--- src/rtl/connect_n_win_scanner.sv ---
`timescale 1ns/1ps
// Sequential Connect-N detector: snapshots a ROWS x COLS board and scans one anchor per clock.
// Optional draw output is built only when CONNECT_DRAW_DETECT_EN is defined.

module connect_n_dir_chk #(
  parameter int ROWS    = 6,
  parameter int COLS    = 7,
  parameter int WIN_LEN = 4,
  parameter int DR      = 1,
  parameter int DC      = 0,
  localparam int RW     = (ROWS > 1) ? $clog2(ROWS) : 1,
  localparam int CW     = (COLS > 1) ? $clog2(COLS) : 1
) (
  input  logic [2*ROWS*COLS-1:0] i_board,
  input  logic [RW-1:0]          i_row,
  input  logic [CW-1:0]          i_col,
  input  logic [1:0]             i_cell,
  output logic                   o_match
);
  int w_rr, w_cc;

  // Any step off the board kills the match, so no column wrap-around is possible.
  always_comb begin
    o_match = 1'b1;
    w_rr    = 0;
    w_cc    = 0;
    for (int k = 0; k < WIN_LEN; k++) begin
      w_rr = int'(i_row) + k * DR;
      w_cc = int'(i_col) + k * DC;
      if (w_rr < 0 || w_rr >= ROWS || w_cc < 0 || w_cc >= COLS)
        o_match = 1'b0;
      else if (i_board[2*(w_rr*COLS+w_cc) +: 2] != i_cell)
        o_match = 1'b0;
    end
  end
endmodule

module connect_n_win_scanner #(
  parameter int ROWS    = 6,
  parameter int COLS    = 7,
  parameter int WIN_LEN = 4,
  localparam int RW     = (ROWS > 1) ? $clog2(ROWS) : 1,
  localparam int CW     = (COLS > 1) ? $clog2(COLS) : 1,
  localparam int NB     = 2 * ROWS * COLS
) (
  input  logic          i_clk,
  input  logic          i_rst,
  input  logic          i_start,
  input  logic [NB-1:0] i_board,
  output logic          o_busy,
  output logic          o_done,
  output logic          o_win,
  output logic [1:0]    o_winner,
  output logic [3:0]    o_dir,
  output logic [RW-1:0] o_win_row,
  output logic [CW-1:0] o_win_col,
  output logic          o_draw
);
  localparam int MAXD = (ROWS > COLS) ? ROWS : COLS;
  localparam logic [RW-1:0] LAST_ROW = RW'(ROWS - 1);
  localparam logic [CW-1:0] LAST_COL = CW'(COLS - 1);

  generate
    if (WIN_LEN < 2 || WIN_LEN > MAXD) begin : g_bad_param
      $error("connect_n_win_scanner: WIN_LEN must be in 2..max(ROWS,COLS)");
    end
  endgenerate

  typedef enum logic [1:0] {S_IDLE, S_SCAN, S_DONE} state_t;
  state_t r_state, w_next;

  logic [NB-1:0] r_board;
  logic [RW-1:0] r_row, r_win_row;
  logic [CW-1:0] r_col, r_win_col;
  logic          r_win;
  logic [1:0]    r_winner;
  logic [3:0]    r_dir;

  logic [1:0]    w_cell;
  logic [3:0]    w_dir;
  logic          w_qual, w_hit, w_last;
  int            w_aidx;

  assign w_aidx = int'(r_row) * COLS + int'(r_col);
  assign w_cell = r_board[2*w_aidx +: 2];
  assign w_qual = (w_cell == 2'b01) || (w_cell == 2'b10);
  assign w_hit  = w_qual && (|w_dir);
  assign w_last = (r_row == LAST_ROW) && (r_col == LAST_COL);

  // dir bit order {ldiag, rdiag, hor, ver}
  generate
    for (genvar g = 0; g < 4; g++) begin : g_dir
      localparam int DR = (g == 1) ? 0 : 1;
      localparam int DC = (g == 0) ? 0 : ((g == 3) ? -1 : 1);
      connect_n_dir_chk #(
        .ROWS(ROWS), .COLS(COLS), .WIN_LEN(WIN_LEN), .DR(DR), .DC(DC)
      ) u_chk (
        .i_board(r_board),
        .i_row  (r_row),
        .i_col  (r_col),
        .i_cell (w_cell),
        .o_match(w_dir[g])
      );
    end
  endgenerate

  always_ff @(posedge i_clk or posedge i_rst) begin
    if (i_rst) r_state <= S_IDLE;
    else       r_state <= w_next;
  end

  always_comb begin
    w_next = r_state;
    case (r_state)
      S_IDLE:  if (i_start) w_next = S_SCAN;
      S_SCAN:  if (w_hit || w_last) w_next = S_DONE;
      S_DONE:  w_next = S_IDLE;
      default: w_next = S_IDLE;
    endcase
  end

  always_ff @(posedge i_clk or posedge i_rst) begin
    if (i_rst) begin
      r_board   <= '0;
      r_row     <= '0;
      r_col     <= '0;
      r_win     <= 1'b0;
      r_winner  <= 2'b00;
      r_dir     <= 4'b0000;
      r_win_row <= '0;
      r_win_col <= '0;
    end else begin
      case (r_state)
        S_IDLE: if (i_start) begin
          r_board   <= i_board;
          r_row     <= '0;
          r_col     <= '0;
          r_win     <= 1'b0;
          r_winner  <= 2'b00;
          r_dir     <= 4'b0000;
          r_win_row <= '0;
          r_win_col <= '0;
        end
        S_SCAN: begin
          if (w_hit) begin
            r_win     <= 1'b1;
            r_winner  <= w_cell;
            r_dir     <= w_dir;
            r_win_row <= r_row;
            r_win_col <= r_col;
          end else if (!w_last) begin
            if (r_col == LAST_COL) begin
              r_col <= '0;
              r_row <= r_row + RW'(1);
            end else begin
              r_col <= r_col + CW'(1);
            end
          end
        end
        default: ;
      endcase
    end
  end

`ifdef CONNECT_DRAW_DETECT_EN
  logic r_draw;
  logic w_top_full;

  always_comb begin
    w_top_full = 1'b1;
    for (int c = 0; c < COLS; c++) begin
      if (r_board[2*((ROWS-1)*COLS+c) +: 2] != 2'b01 &&
          r_board[2*((ROWS-1)*COLS+c) +: 2] != 2'b10)
        w_top_full = 1'b0;
    end
  end

  // Draw is decided only when the scan runs out of anchors without a win.
  always_ff @(posedge i_clk or posedge i_rst) begin
    if (i_rst)                             r_draw <= 1'b0;
    else if (r_state == S_IDLE && i_start) r_draw <= 1'b0;
    else if (r_state == S_SCAN && !w_hit && w_last) r_draw <= w_top_full;
  end

  assign o_draw = r_draw;
`else
  assign o_draw = 1'b0;
`endif

  assign o_busy    = (r_state != S_IDLE);
  assign o_done    = (r_state == S_DONE);
  assign o_win     = r_win;
  assign o_winner  = r_winner;
  assign o_dir     = r_dir;
  assign o_win_row = r_win_row;
  assign o_win_col = r_win_col;
endmodule

--- config.mk ---
export PLATFORM = ihp-sg13g2
export DESIGN_NAME = connect_n_win_scanner
export DESIGN_NICKNAME = d
export VERILOG_FILES = /design/src/rtl/connect_n_win_scanner.sv
export SDC_FILE = /design/constraint.sdc
export NUM_CORES = 1
export LEC_CHECK = 0
export BUFFER_PORTS_ARGS = -buffer_cell sg13g2_buf_2
export CORE_MARGIN = 24
export CORE_UTILIZATION = 25
export CTS_CLUSTER_SIZE = 8
export DETAILED_ROUTE_END_ITERATION = 8
export PLACE_DENSITY_LB_ADDON = 0.1
export RECOVER_POWER = 50
export SLEW_MARGIN = 10
export SYNTH_ARGS = -nofsm -noshare
export SYNTH_HDL_FRONTEND = slang
export SYNTH_HIERARCHICAL = 1
export SYNTH_SLANG_ARGS = --single-unit
--- constraint.sdc ---
create_clock -name i_clk -period 5.1 [get_ports i_clk]
set_clock_uncertainty 0.15 [all_clocks]
set_input_delay 0.51 -clock i_clk [delete_from_list [all_inputs] [get_ports i_clk]]
set_output_delay 0.51 -clock i_clk [all_outputs]
set_load 0.01 [all_outputs]
Word-level counts from Yosys, hierarchy flattened
Cells that the tools add are included.
{"block": "classes", "add_sub_neg": 24, "n_shift": 13, "n_lt_le_gt_ge": 22, "n_reduce_logical": 43, "n_mux": 50, "eq_ne": 24, "multipliers": 4}
{"cell": "$shiftx A84 B32 Y2", "n": 13}
{"cell": "$ge A32 B4 Y1 const B", "n": 6}
{"cell": "$lt A32 B1 Y1 const B", "n": 6}
{"cell": "$add A31 B31 Y31", "n": 6}
{"cell": "$add A31 B4 Y31", "n": 4}
{"cell": "$logic_or A1 B1 Y1", "n": 32}
{"cell": "$add A8 B5 Y9", "n": 3}
{"cell": "$mux W1", "n": 27}
{"cell": "$mux W3", "n": 9}
{"cell": "$ne A2 B2 Y1", "n": 12}
{"cell": "$pmux W3 S2", "n": 4}
{"cell": "$mul A4 B3 Y7 const B", "n": 3}
{"cell": "$add A3 B2 Y4 const B", "n": 4}
{"cell": "$ge A5 B4 Y1 const B", "n": 3}
{"cell": "$lt A5 B1 Y1 const B", "n": 3}
{"cell": "$ne A2 B2 Y1 const B", "n": 6}
{"cell": "$add A3 B1 Y4 const B", "n": 2}
{"cell": "$mux W2", "n": 4}
{"cell": "$mux W4", "n": 2}
{"cell": "$pmux W2 S2", "n": 2}
{"cell": "$pmux W4 S2", "n": 1}
{"cell": "$add A3 B1 Y3 const B", "n": 2}
{"cell": "$eq A3 B3 Y1 const B", "n": 2}
{"cell": "$ge A3 B3 Y1 const B", "n": 2}
{"cell": "16 further kinds", "n": 22}
{"block": "totals", "inputBits": 87, "out_inout_bits": 16, "register_bits": 105}

Longest topological paths before layout
Gate-level depths: netlist of run 1.
{"block": "depth", "depth_word": 16, "mapped_depth": 20, "mapped_depth_nobuf": 16}

Modules after synthesis
The synthesis of run 1 kept the hierarchy.
{"mod": "connect_n_win_scanner", "n_inst": 1, "area_each_um2": 10080.3, "seq_area_each_um2": 5143.8, "cells_per_inst": 482}
{"mod": "connect_n_dir_chk (g_dir[0].u_chk)", "n_inst": 1, "area_each_um2": 7128.3, "seq_area_each_um2": 0.0, "cells_per_inst": 504}
{"mod": "connect_n_dir_chk (g_dir[1].u_chk)", "n_inst": 1, "area_each_um2": 6683.7, "seq_area_each_um2": 0.0, "cells_per_inst": 444}
{"mod": "connect_n_dir_chk (g_dir[3].u_chk)", "n_inst": 1, "area_each_um2": 4475.8, "seq_area_each_um2": 0.0, "cells_per_inst": 323}
{"mod": "connect_n_dir_chk (g_dir[2].u_chk)", "n_inst": 1, "area_each_um2": 3118.7, "seq_area_each_um2": 0.0, "cells_per_inst": 316}

Worst setup path before layout of run 1
Ideal clock, no wire load.
{"block": "synth_timing", "path_type": "reg2reg", "startpoint": "reg r_row[0]", "endpoint": "reg r_winner[0] (netlist: o_winner[0])", "setup_time_ns": 0.127, "path_buffers": 4, "required_ns": 4.823, "path_slack_ns": 2.184, "t_arrival_ns": 2.639, "path_stages_with_launch": 18, "path_cell_list": "dfrbpq_1 buf_4 nor2b_1 buf_2 xnor2_1 buf_2 mux4_1 a22oi_1 nand4_1 nor3_1 or3_1 a221oi_1 nor4_1 nor2_1 mux2_2 nand2_2 buf_8 mux2_1"}
{"block": "synth_between", "word_cells_on_any_way": 117}
{"element": "start: declaration", "line": "73", "text": "logic [RW-1:0] r_row, r_win_row;"}
{"element": "start signal: assignment", "line": "154", "text": "r_row <= r_row + RW'(1);"}
{"element": "$mul A3 B3 Y6 (*)", "line": "84", "text": "assign w_aidx = int'(r_row) * COLS + int'(r_col);"}
{"element": "$add A31 B4 Y31 (*)", "line": "32", "text": "else if (i_board[2*(w_rr*COLS+w_cc) +: 2] != i_cell)"}
{"element": "$shiftx A84 B32 Y2 (*)", "line": "32"}
{"element": "via w_cell[0]", "line": "79", "text": "logic [1:0] w_cell;"}
{"element": "$ne A2 B2 Y1", "line": "32"}
{"element": "$mux W1", "line": "32"}
{"element": "$mux W1", "line": "30", "text": "if (w_rr < 0 || w_rr >= ROWS || w_cc < 0 || w_cc >= COLS)"}
{"element": "$mux W1", "line": "32"}
{"element": "$mux W1", "line": "30"}
{"element": "$mux W1 (*)", "line": "32"}
{"element": "$mux W1 (*)", "line": "30"}
{"element": "via w_dir[2]", "line": "80", "text": "logic [3:0] w_dir;"}
{"element": "$reduce_or A4 Y1 (*)", "line": "87", "text": "assign w_hit = w_qual && (|w_dir);"}
{"element": "$logic_and A1 B1 Y1 (*)", "line": "87"}
{"element": "$ne A2 B2 Y1 (no line) (*)"}
{"element": "$reduce_and A3 Y1 (no line) (*)"}
{"element": "end signal: assignment", "line": "147", "text": "r_winner <= w_cell;"}
{"element": "end: declaration", "line": "76", "text": "logic [1:0] r_winner;"}
Mark *: on every way through the listed nets, which the timed path passes. The rest lies on a longest branch. The select of a mux whose other input is x is not followed.
A chain may end at the register's enable or synchronous reset.

Final worst setup path of run 1
{"block": "layout_timing", "startpoint": "reg r_col[0]", "endpoint": "reg r_winner[1] (netlist: o_winner[1])"}
{"block": "layout_between", "elab_chain_len": 14, "word_cells_on_any_way": 118}
{"element": "start: declaration", "line": "74", "text": "logic [CW-1:0] r_col, r_win_col;"}
{"element": "start signal: assignment", "line": "156", "text": "r_col <= r_col + CW'(1);"}
{"element": "$add A3 B1 Y4 or $lt A3 B1 Y1 (tied branches)", "line": "29, 30"}
{"element": "$add A31 B31 Y31 or $logic_or A1 B1 Y1 (tied branches)", "line": "32, 30"}
{"element": "$shiftx A84 B32 Y2 or $logic_or A1 B1 Y1 (tied branches)", "line": "32, 30"}
{"element": "$ne A2 B2 Y1 or $mux W1 (tied branches)", "line": "32, 30"}
{"element": "$mux W1", "line": "32"}
{"element": "$mux W1", "line": "30"}
{"element": "$mux W1", "line": "32"}
{"element": "$mux W1", "line": "30"}
{"element": "$mux W1", "line": "32"}
{"element": "$mux W1 (*)", "line": "30"}
{"element": "via w_dir[1]", "line": "80"}
{"element": "$reduce_or A4 Y1 (*)", "line": "87"}
{"element": "$logic_and A1 B1 Y1 (*)", "line": "87"}
{"element": "$ne A2 B2 Y1 (no line) (*)"}
{"element": "$reduce_and A3 Y1 (no line) (*)"}
Marks and branches as above.

==> results of run 1 <==
## critical path, stage by stage, from the launching register on
cell and delay, ns:
dfrbpq_1 0.25, buf_1 0.22, buf_2 0.21, buf_1 0.25, xnor2_1 0.55, buf_1 0.20
buf_1 0.24, mux4_1 0.29, mux4_1 0.22, a221oi_1 0.23, nand2_1 0.09, or4_1 0.20
a22oi_1 0.22, buf_1 0.19, nor4_1 0.09, nor2_1 0.08, mux2_2 0.15, nand2_2 0.14
buf_2 0.21, mux2_1 0.16
## state kept, by name (all words and copies together), names as in the netlist, 2 cells and up
register   flops
o_dir          4
o_win_col      3
o_win_row      3
o_winner       2
r_board       84
r_col          3
r_row          3
r_state        2
## kinds of logic after synthesis
| kind of cell | Yosys count | share of synthesized area |
|---|---|---|
| compound gates | 336 | 0.111 |
| xor+xnor | 49 | 0.0226 |
| buf+inv | 284 | 0.0958 |
| simple gates | 831 | 0.242 |
| flops | 105 | 0.163 |
| mux | 463 | 0.365 |
| other cells | 1 | 0.000230 |
## final cells by class
cell class | count | area (um^2) | share of cell area
Clock buffer | 17 | 771 | 0.0230
Tie cell | 1 | 7.26 | 0.000217
Timing Repair Buffer | 467 | 3690 | 0.110
Clock inverter | 7 | 38.1 | 0.00114
Sequential cell | 105 | 5140 | 0.154
Multi-Input combinational cell | 1679 | 23300 | 0.697
Inverter | 88 | 483 | 0.0144
## cell usage after synthesis (all sizes together), types with 21 or more instances
cell    number  area (um^2)
nand3       98          889
nand4       49          533
xnor2       32          464
o21ai      109          989
inv         88          483
nor2       136         1010
and2        65          590
nor3       100          914
or2         22          203
a221oi      51          740
nor4        37          414
nor2b       51          506
a21o        21          267
nand2b      74          715
buf        196         2530
dfrbpq     105         5140
a22oi       55          597
mux2       309         5610
a21oi      100          918
mux4       154         5870
nand2      134          980
## layer usage
| layer | share of wire | track usage | wire (um) | up-vias |
|---|---|---|---|---|
| Metal3 | 0.49 | 0.177 | 62000 | 763 |
| Metal5 | 0.0061 | 0.00179 | 785 | - |
| Metal1 | - | - | - | 8545 |
| Metal2 | 0.45 | 0.221 | 58100 | 9140 |
| Metal4 | 0.053 | 0.00665 | 6820 | 38 |
## where the power goes
group	internal (uW)	switching (uW)	total (uW)
combinational	18.4	20.5	39.3
sequential	1110	0	1110
clock	486	280	771
total	1610	300	1920
## stage by stage
stage	instance area, um^2	std cells	hold slack, ns	utilization
after floorplan	31500	2069	0.167	-
after global placement	32700	2340	0.153	0.262
after detailed placement	32700	2340	0.155	0.262
after CTS	33500	2364	0.169	0.269
after global routing	33500	2364	0.178	0.268
final	33500	2364	0.161	0.268
## worst paths after layout
check	end	slack [ns]	depth (start not counted)
worst max-delay path	o_winner[1]	0.63	19
worst min-delay path	o_win	0.16	1
worst max register to register	o_winner[1]	0.63	19
worst min register to register	o_win	0.16	1
max in group asynchronous	r_board[9]	3.41	6
min in group asynchronous	r_board[64]	0.42	2
==> summary.md, run 1 <==
| Metric | Value |
|---|---|
| Number of global-route vias before repair | `18500` |
| Crit path kind | `flop to flop` |
| CTS H-tree lvls | `4` |
| Sum Neg Setup Slack | `0 ns` |
| Total grt overflow | `0` |
| Hold Path Origin | `o_win` |
| Max frequency | `~220 MHz` |
| TritonCTS buffer count | `17` |
| Clk pin slew, worst setup/hold paths | `0.03 ns` |
| Nets@finish | `2446` |
| # rows | `93` |
| RR Startpoint | `r_col[0]` |
| DR pass1 iterations | `5` |
| Initial Util | `0.253` |
| Period minus WS final | `about 4.5 ns` |
| Endpoints failing hold | `0` |
| Slew @ Worst Pin | `0.631 ns` |
| Place WS | `0.582 ns` |
| DR vias | `roughly 18000` |
| N_diodes | `0` |
| Yosys warns | `7` |
| Sequential fraction of the synthesis area | `0.163` |
| Required @ worst endpoint | `5.07 ns` |
| Vias per cell | `7.82` |
| Startpoint Class | `flop` |
| Worst setup path startpoint | `r_col[0]` |
| Routability Congestion | `0.555` |
| Post-DP HPWL | `around 100000 um` |
| Total of fill cells in the finished design | `8689` |
| Largest net degree at the start of global routing | `17` |
| Global-route wire length before repair | `174000 um` |
| WL final | `128000 um` |
| Post-Syn Area | `about 31000 um^2` |
| Top_reg_cell synth | `dfrbpq_1` |
| Hold crit path type | `flop to flop` |
| Pleak | `between 5 and 6 uW` |
| Tapcell count | `0` |
| Syn avg cell area | `around 15 um^2` |
| Drt drc | `0` |
| GRT Util Overall | `0.101` |
| Total core area | `about 120000 um^2` |
| Peak supply drop | `approximately 1900 uV` |
| RSZ-0062 raised after global routing | `false` |
| Port-buffer cells | `101` |
| Routed Antenna Nets | `0` |
| Number of synthesized register bits | `about 110` |
| Failing checks | `max-fanout violations` |
| Max cap viols | `0` |
| Die Height | `403 um` |
| CTS tree | `built` |
| P&R area growth vs syn | `6.26%` |
| Buffer count from post-CTS setup fixing | `0` |
| PD cells | `57.3 nW/um^2` |
| Boundary Pins | `between 100 and 150` |
| Pins over their fanout limit | `1` |
| Mapped Cells | `2069` |
| Maximum fanout along the worst path | `8` |
| Post-CTS resize count | `0` |
| Most common cell after layout, fill and taps aside | `buf_1` |
| Crit. End Element | `flop` |
| First DRT Iteration DRCs | `about 1500` |
| Share of cells above drive strength 1 | `0.0778` |
| Synth unique cells | `43` |
| Max Transition Viols Final | `0` |
| Initial antenna violation count | `0` |
| Pwr Total | `1920 uW` |
| Final period util | `0.876` |
| Syn nets | `2156` |
| Max_slew headroom | `0.748` |
| Worst skew pair latency | `0.23 ns` |
| Sink Count | `around 110` |
| Die width | `403 um` |
| CTS root buf | `buf_16` |
| Die area | `162000 um^2` |
| Status | `complete, but fails checks` |
| Setup Viol. Count Final | `0` |
| Clock Tree Buf Depth | `2` |
| Routed WL per cell | `54.0 um` |
| Arr. time, crit path | `between 4 and 5 ns` |
| CTS Hold Bufs | `0` |
| Commonest non-fill, non-tap cells in the layout | `buf_1, mux2_1, mux4_1` |
| Final WS setup | `0.631 ns` |
Note: power is estimated with default switching activity, not from simulation.
==> run 2: changes to the inputs <==
- ABC_AREA: not set -> 1
==> run 2 against run 1 <==
The flow still finishes with violations (max-fanout violations). Critical path depth up 10. Fmax up 4.5%. Setup slack better by 0.19 ns. Highest routed layer unchanged.
==> summary.md, run 2 <==
| Metric | Value |
|---|---|
| Largest family of logic cells by synthesized area | `simple AND/OR/NAND/NOR gates` |
| Share of cells above drive strength 1 | `0.0943 (+0.0164)` |
| Compound-Gate Fraction of Synth Area | `0.171 (+0.0598)` |
| Yosys warns | `7 (unchanged)` |
| CP peak stage delay | `0.29 ns (-0.26 ns)` |
| CTS tree | `built` |
| Syn avg cell area | `10.4 um^2 (-32%)` |
| Post-route cell area | `33600 um^2 (+0.42%)` |
| N_diodes | `0 (unchanged)` |
| # rows | `94 (+1.1%)` |
| Routed WL per cell | `34.7 um (-36%)` |
| TritonCTS buffer count | `17 (unchanged)` |
| Crit. End Element | `flop` |
| Worst skew pair latency | `0.25 ns (+0.02 ns)` |
| Sum Neg Setup Slack | `0 ns (unchanged)` |
| Number of global-route vias before repair | `20200 (+9.1%)` |
| Startpoint Class | `flop` |
| First DRT Iteration DRCs | `1379 (-9.7%)` |
| Synth top cells by count | `nand2_1, o21ai_1, nand3_1` |
| Hold crit path type | `flop to flop` |
| Final period util | `0.839 (-0.0373)` |
| Status | `complete, but fails checks` |
| Top_reg_cell synth | `dfrbpq_1` |
| Sequential fraction of the synthesis area | `0.158 (-0.00547)` |
| Crit path kind | `flop to flop` |
| Max FFs per register | `84 (unchanged)` |
| Metal4 Routed Length | `5400 um (-21%)` |
| RSZ-0062 raised after global routing | `false` |
| Buf/Inv on CP | `8 (+1)` |
| Simple-Gate Fraction of Synth Area | `0.458 (+0.216)` |
| Crit-path slowest cell | `dfrbpq_1` |
| Die area | `167000 um^2 (+3.0%)` |
| CTS root buf | `buf_16` |
| Boundary Pins | `103 (unchanged)` |
| Mapped Cells | `3136 (+52%)` |
| Routability Congestion | `0.515 (-7.2%)` |
| DR vias | `21200 (+15%)` |
| Area post-placement | `32800 um^2 (+0.43%)` |
| Pins over their fanout limit | `1 (unchanged)` |
| Arr. time, crit path | `4.24 ns (-0.20 ns)` |
| CTS Hold Bufs | `0 (unchanged)` |
| WL final | `116000 um (-9.0%)` |
| Reg with most FFs | `r_board` |
| Commonest non-fill, non-tap cells in the layout | `nand2_1, o21ai_1, nand3_1` |
| Most frequent cell after synthesis | `nand2_1` |
| Clock Tree Buf Depth | `2 (unchanged)` |
| Synth unique cells | `39 (-9.3%)` |
| Most common cell after layout, fill and taps aside | `nand2_1` |
| Port-buffer cells | `101 (unchanged)` |
| Tapcell count | `0 (unchanged)` |
| Clk pin slew, worst setup/hold paths | `0.03 ns (about the same)` |
| Post-Syn Area | `32600 um^2 (+3.5%)` |
| Sink Count | `105 (unchanged)` |
| Number of synthesized register bits | `105 (unchanged)` |
| Max Transition Viols Final | `0 (unchanged)` |
| Post-DP HPWL | `95600 um (-7.7%)` |
| Maximum fanout along the worst path | `8 (unchanged)` |
| Initial antenna violation count | `1 (+1)` |
| Synth top area share | `0.196 (+0.00947)` |
| Vias per cell | `6.34 (-19%)` |
| Max cap viols | `0 (unchanged)` |
| Die Height | `409 um (+1.5%)` |
| Drt drc | `0 (unchanged)` |
| Cell taking the most area after synthesis | `nand2_1` |
| Initial Util | `0.254 (+0.00148)` |
| Endpoints failing hold | `0 (unchanged)` |
| Slew @ Worst Pin | `0.547 ns (-0.0843 ns)` |
| DR top layer | `Metal5` |
| Max frequency | `234 MHz (+4.5%)` |
| Buffer count from post-CTS setup fixing | `0 (unchanged)` |
| GRT Util Overall | `0.0892 (-0.0114)` |
| Reg2Reg Setup Slack | `0.82 ns (+0.19 ns)` |
| Metal3 wire len | `53500 um (-14%)` |
| Routed Antenna Nets | `0 (unchanged)` |
| DR pass1 iterations | `5 (unchanged)` |
| Total grt overflow | `0 (unchanged)` |
| Max_slew headroom | `0.782 (+0.0336)` |
| Wl on Metal2 | `57300 um (-1.4%)` |
| Top cells by area, synth | `nand2_1, dfrbpq_1, o21ai_1` |
| Total core area | `128000 um^2 (+2.9%)` |
| XOR/XNOR Fraction of Synth Area | `0.0227 (+0.000135)` |
| Nets@finish | `3434 (+40%)` |
| CTS H-tree lvls | `4 (unchanged)` |
| Global-route wire length before repair | `163000 um (-6.1%)` |
| Post-CTS resize count | `0 (unchanged)` |
| Die width | `409 um (+1.5%)` |
| Required @ worst endpoint | `5.06 ns (about the same)` |
| P&R area growth vs syn | `3.14%` |
| Syn nets | `3223 (+49%)` |
| Crit-path leading delay family | `simple AND/OR/NAND/NOR gates` |
| Setup Viol. Count Final | `0 (unchanged)` |
| Period minus WS final | `4.28 ns (-0.190 ns)` |
| Total of fill cells in the finished design | `9419 (+8.4%)` |
| Largest net degree at the start of global routing | `17 (unchanged)` |
| Failing checks | `max-fanout violations` |
| Most common cell on crit path | `nand2_1` |
| Mux contribution to synthesized area | `0.0596 (-0.305)` |
## run 2: area by class of cell
type,instances,area [um^2],share of cell area
clock buffers,17,771,0.0230
clock inverters,7,38.1,0.00113
inverters,282,1670,0.0496
multi-input cells,2580,23200,0.690
flip-flops and latches,105,5140,0.153
tie cells,1,7.26,0.000216
repair buffers,360,2800,0.0832
## run 2: final timing paths
path	start	to	cells after the start
setup reg to reg	r_row[0]	o_win_col[2]	29
hold reg to reg	o_win_col[2]	o_win_col[2]	2
hold / removal	o_win_col[2]	o_win_col[2]	2
max in group asynchronous	i_rst	r_board[0]	6
min in group asynchronous	i_rst	r_board[42]	2
setup / recovery	r_row[0]	o_win_col[2]	29
## run 2: kinds of logic (layout without fill, tap and decap cells)
group | after synthesis | in the layout
compound gates | 601 | 601
mux | 107 | 107
xor+xnor | 51 | 51
flops | 105 | 105
buf+inv | 450 | 666
simple gates | 1821 | 1821
other cells | 1 | 1
## run 2: routing by layer
metal / track usage / vias to the layer above
Metal5: 0 / -
Metal4: 0.00246 / 10
Metal3: 0.149 / 679
Metal2: 0.211 / 9920
Metal1: - / 10600
## run 2: through the flow
step / cells / util / setup WS (ns) / hold WS [ns]
finish: 3352 / 0.262 / 0.822 / 0.147
global route: 3352 / 0.262 / 0.408 / 0.164
CTS: 3352 / 0.262 / 0.809 / 0.151
detailed placement: 3328 / 0.256 / 0.788 / 0.143
global placement: 3328 / 0.256 / 0.834 / 0.151
floorplan: 3136 / - / 2.22 / 0.145
## run 2: worst min-delay path, cell delays in order (launching register included)
cell,delay (ns)
dfrbpq_1,0.17
nand2_1,0.04
nand2_1,0.05
Power of run 2 is not shown: default switching activity piles up to over one toggle a cycle in this logic, so the estimate is an artifact.
==> run 3: changes to the inputs <==
- ABC_AREA: 1 -> 0
- clock period: 5.1 -> 4.04 ns (I/O delays scaled with it)
==> run 3 against run 2 <==
The flow still finishes with violations (max-fanout violations). Fmax rose by 13%. Non-clock buffer count rose by 173. Global-route usage rose by 1.2 points. First-iteration DRC count rose by 9.6%. Worst hold slack improved by 0.017 ns. Utilization rose by 1.3 points. Final area rose by 2.2%. Critical path type unchanged. Critical path depth fell by 9.
==> summary.md, run 3 (same netlist as run 1, synthesis figures left out) <==
| Metric | Value |
|---|---|
| Status | `complete, but fails checks` |
| Failing checks | `max-fanout violations` |
| Crit. End Element | `flop` |
| Total grt overflow | `0 (unchanged)` |
| Routed Antenna Nets | `0 (unchanged)` |
| Tapcell count | `0 (unchanged)` |
| First DRT Iteration DRCs | `1511 (+9.6%)` |
| Layout Cells excl Fill | `2430 (-28%)` |
| Commonest non-fill, non-tap cells in the layout | `buf_1, mux2_1, buf_2` |
| Clk pin slew, worst setup/hold paths | `0.03 ns (about the same)` |
| Port-buffer cells | `101 (unchanged)` |
| Final period util | `0.940 (+0.101)` |
| Clock Tree Buf Depth | `2 (unchanged)` |
| CTS tree | `built` |
| Place WS | `0.177 ns (-0.611 ns)` |
| Most common cell after layout, fill and taps aside | `buf_1` |
| Boundary Pins | `103 (unchanged)` |
| Startpoint Class | `flop` |
| Number of global-route vias before repair | `18800 (-7.0%)` |
| Routability Congestion | `0.547 (+6.2%)` |
| # rows | `93 (-1.1%)` |
| Crit path kind | `flop to flop` |
| Worst setup path startpoint | `r_col[1]` |
| Nets@finish | `2512 (-27%)` |
| Crit-path slowest cell | `xnor2_1` |
| Drt drc | `0 (unchanged)` |
| Die Height | `403 um (-1.5%)` |
| Initial Util | `0.253 (-0.00148)` |
| Period minus WS final | `3.80 ns (-0.482 ns)` |
| Total core area | `125000 um^2 (-2.8%)` |
| Max_slew headroom | `0.732 (-0.0501)` |
| Hold crit path type | `flop to flop` |
| Required @ worst endpoint | `4.01 ns (-1.05 ns)` |
| Setup Viol. Count Final | `0 (unchanged)` |
| GRT Util Overall | `0.101 (+0.0119)` |
| Crit path cell chain | `buf_8, xnor2_1, buf_2, buf_1, nand2b_1, nor2_1, mux2_1, nor4_1, mux2_1, a221oi_1, nor4_1, nand2b_1, a22oi_1, buf_2, nor4_1, nor2_1, mux2_2, nand2_2, buf_2, mux2_1` |
| Buf/Inv on CP | `5 (-3)` |
| CTS H-tree lvls | `4 (unchanged)` |
| Arr. time, crit path | `3.76 ns (-0.48 ns)` |
| CP peak stage delay | `0.51 ns (+0.22 ns)` |
| Final WS setup | `0.244 ns (-0.578 ns)` |
| CTS root buf | `buf_16` |
| Global-route wire length before repair | `175000 um (+7.1%)` |
| DR vias | `18800 (-11%)` |
| DR pass1 iterations | `5 (unchanged)` |
| P&R area growth vs syn | `9.06%` |
| Endpoints failing hold | `0 (unchanged)` |
| WL final | `128000 um (+10%)` |
| Initial antenna violation count | `0 (-1)` |
| Max cap viols | `0 (unchanged)` |
| Sum Neg Setup Slack | `0 ns (unchanged)` |
| RR Startpoint | `r_col[1]` |
| Routed WL per cell | `52.9 um (+52%)` |
| Area of the multi-input gates | `23300 um^2 (+0.65%)` |
| Max Transition Viols Final | `0 (unchanged)` |
| Maximum fanout along the worst path | `8 (unchanged)` |
| N_diodes | `0 (unchanged)` |
| Share of cells above drive strength 1 | `0.105 (+0.0111)` |
| PD cells | `70.6 nW/um^2` |
| Largest net degree at the start of global routing | `17 (unchanged)` |
| Dpl cells | `2404 (-28%)` |
| Crit-path leading delay family | `simple AND/OR/NAND/NOR gates` |
| Post-DP HPWL | `105000 um (+9.9%)` |
| Storage element area | `5140 um^2 (unchanged)` |
| Vias per cell | `7.74 (+22%)` |
| Pins over their fanout limit | `1 (unchanged)` |
| Cell depth of the worst setup path | `20 (-31%)` |
| Max frequency | `263 MHz (+13%)` |
| Hold Path Origin | `o_win` |
| Reg with most FFs | `r_board` |
| Worst skew pair latency | `0.24 ns (about the same)` |
| TritonCTS buffer count | `17 (unchanged)` |
| Worst hold path depth | `1 (-1)` |
| Pleak | `5.77 uW` |
| RSZ-0062 raised after global routing | `false` |
| Sink Count | `105 (unchanged)` |
| Die area | `162000 um^2 (-3.0%)` |
| Total of fill cells in the finished design | `8661 (-8.0%)` |
| Die width | `403 um (-1.5%)` |
| Slew @ Worst Pin | `0.672 ns (+0.126 ns)` |
| Max FFs per register | `84 (unchanged)` |
| Worst Reg2Reg Path Length in Cells | `20 (-31%)` |
| Peak supply drop | `about 2800 uV` |
| CTS Hold Bufs | `0 (unchanged)` |
run 3: changes by cell type in the layout (fill, tap and decap cells not counted), sizes merged, moves of 96 or more:
cell | previous run | this run
nand2 | 990 | 134
buf | 377 | 550
mux2 | 107 | 309
nand2b | 170 | 74
mux4 | 0 | 154
nor2 | 245 | 136
inv | 289 | 95
o21ai | 401 | 109
nand3 | 311 | 98
run 3: path summary, 6_finish.rpt:
kind | endpoint | slack, ns
worst max-delay path | o_win_col[1] | 0.24
worst min-delay path | o_win | 0.16
worst max register to register | o_win_col[1] | 0.24
worst min register to register | o_win | 0.16
max in group asynchronous | r_board[20] | 2.52
min in group asynchronous | r_state[0] | 0.40
run 3: routing by layer:
metal	global-route usage	up-vias	routed length, um
Metal5	0.00276	-	1060
Metal1	-	8684	-
Metal4	0.00525	56	6700
Metal3	0.177	794	62100
Metal2	0.223	9271	58600
run 3: final cells by class:
cell class | count | share of cell area
multi-input cells | 1679 | 0.679
flip-flops and latches | 105 | 0.150
repair buffers | 533 | 0.133
clock buffers | 17 | 0.0225
inverters | 88 | 0.0141
clock inverters | 7 | 0.00111
tie cells | 1 | 0.000211
run 3: through the flow:
stage / area, um^2 / hold slack, ns / utilization / total power [uW]
4_1_cts: 34300 / 0.0775 / 0.275 / 2440
3_3_place_gp: 33500 / 0.154 / 0.269 / 1460
3_5_place_dp: 33500 / 0.158 / 0.269 / 1460
6_report: 34300 / 0.164 / 0.275 / 2430
2_1_floorplan: 31500 / 0.167 / - / 1420
5_1_grt: 34300 / 0.0950 / 0.275 / 2480
run 3: power breakdown:
| group | total (uW) | switching (uW) | internal [uW] |
|---|---|---|---|
| Clock | 979 | 361 | 613 |
| Sequential | 1400 | 0 | 1400 |
| Combinational | 49.2 | 25.7 | 23.1 |
| Total | 2430 | 386 | 2030 |
run 3: repair_timing:
action / 4_1_cts / 5_1_grt
gates resized for setup: 0 / 5
setup buffers: 0 / 2
endpoints found under the setup margin: 0 / 16
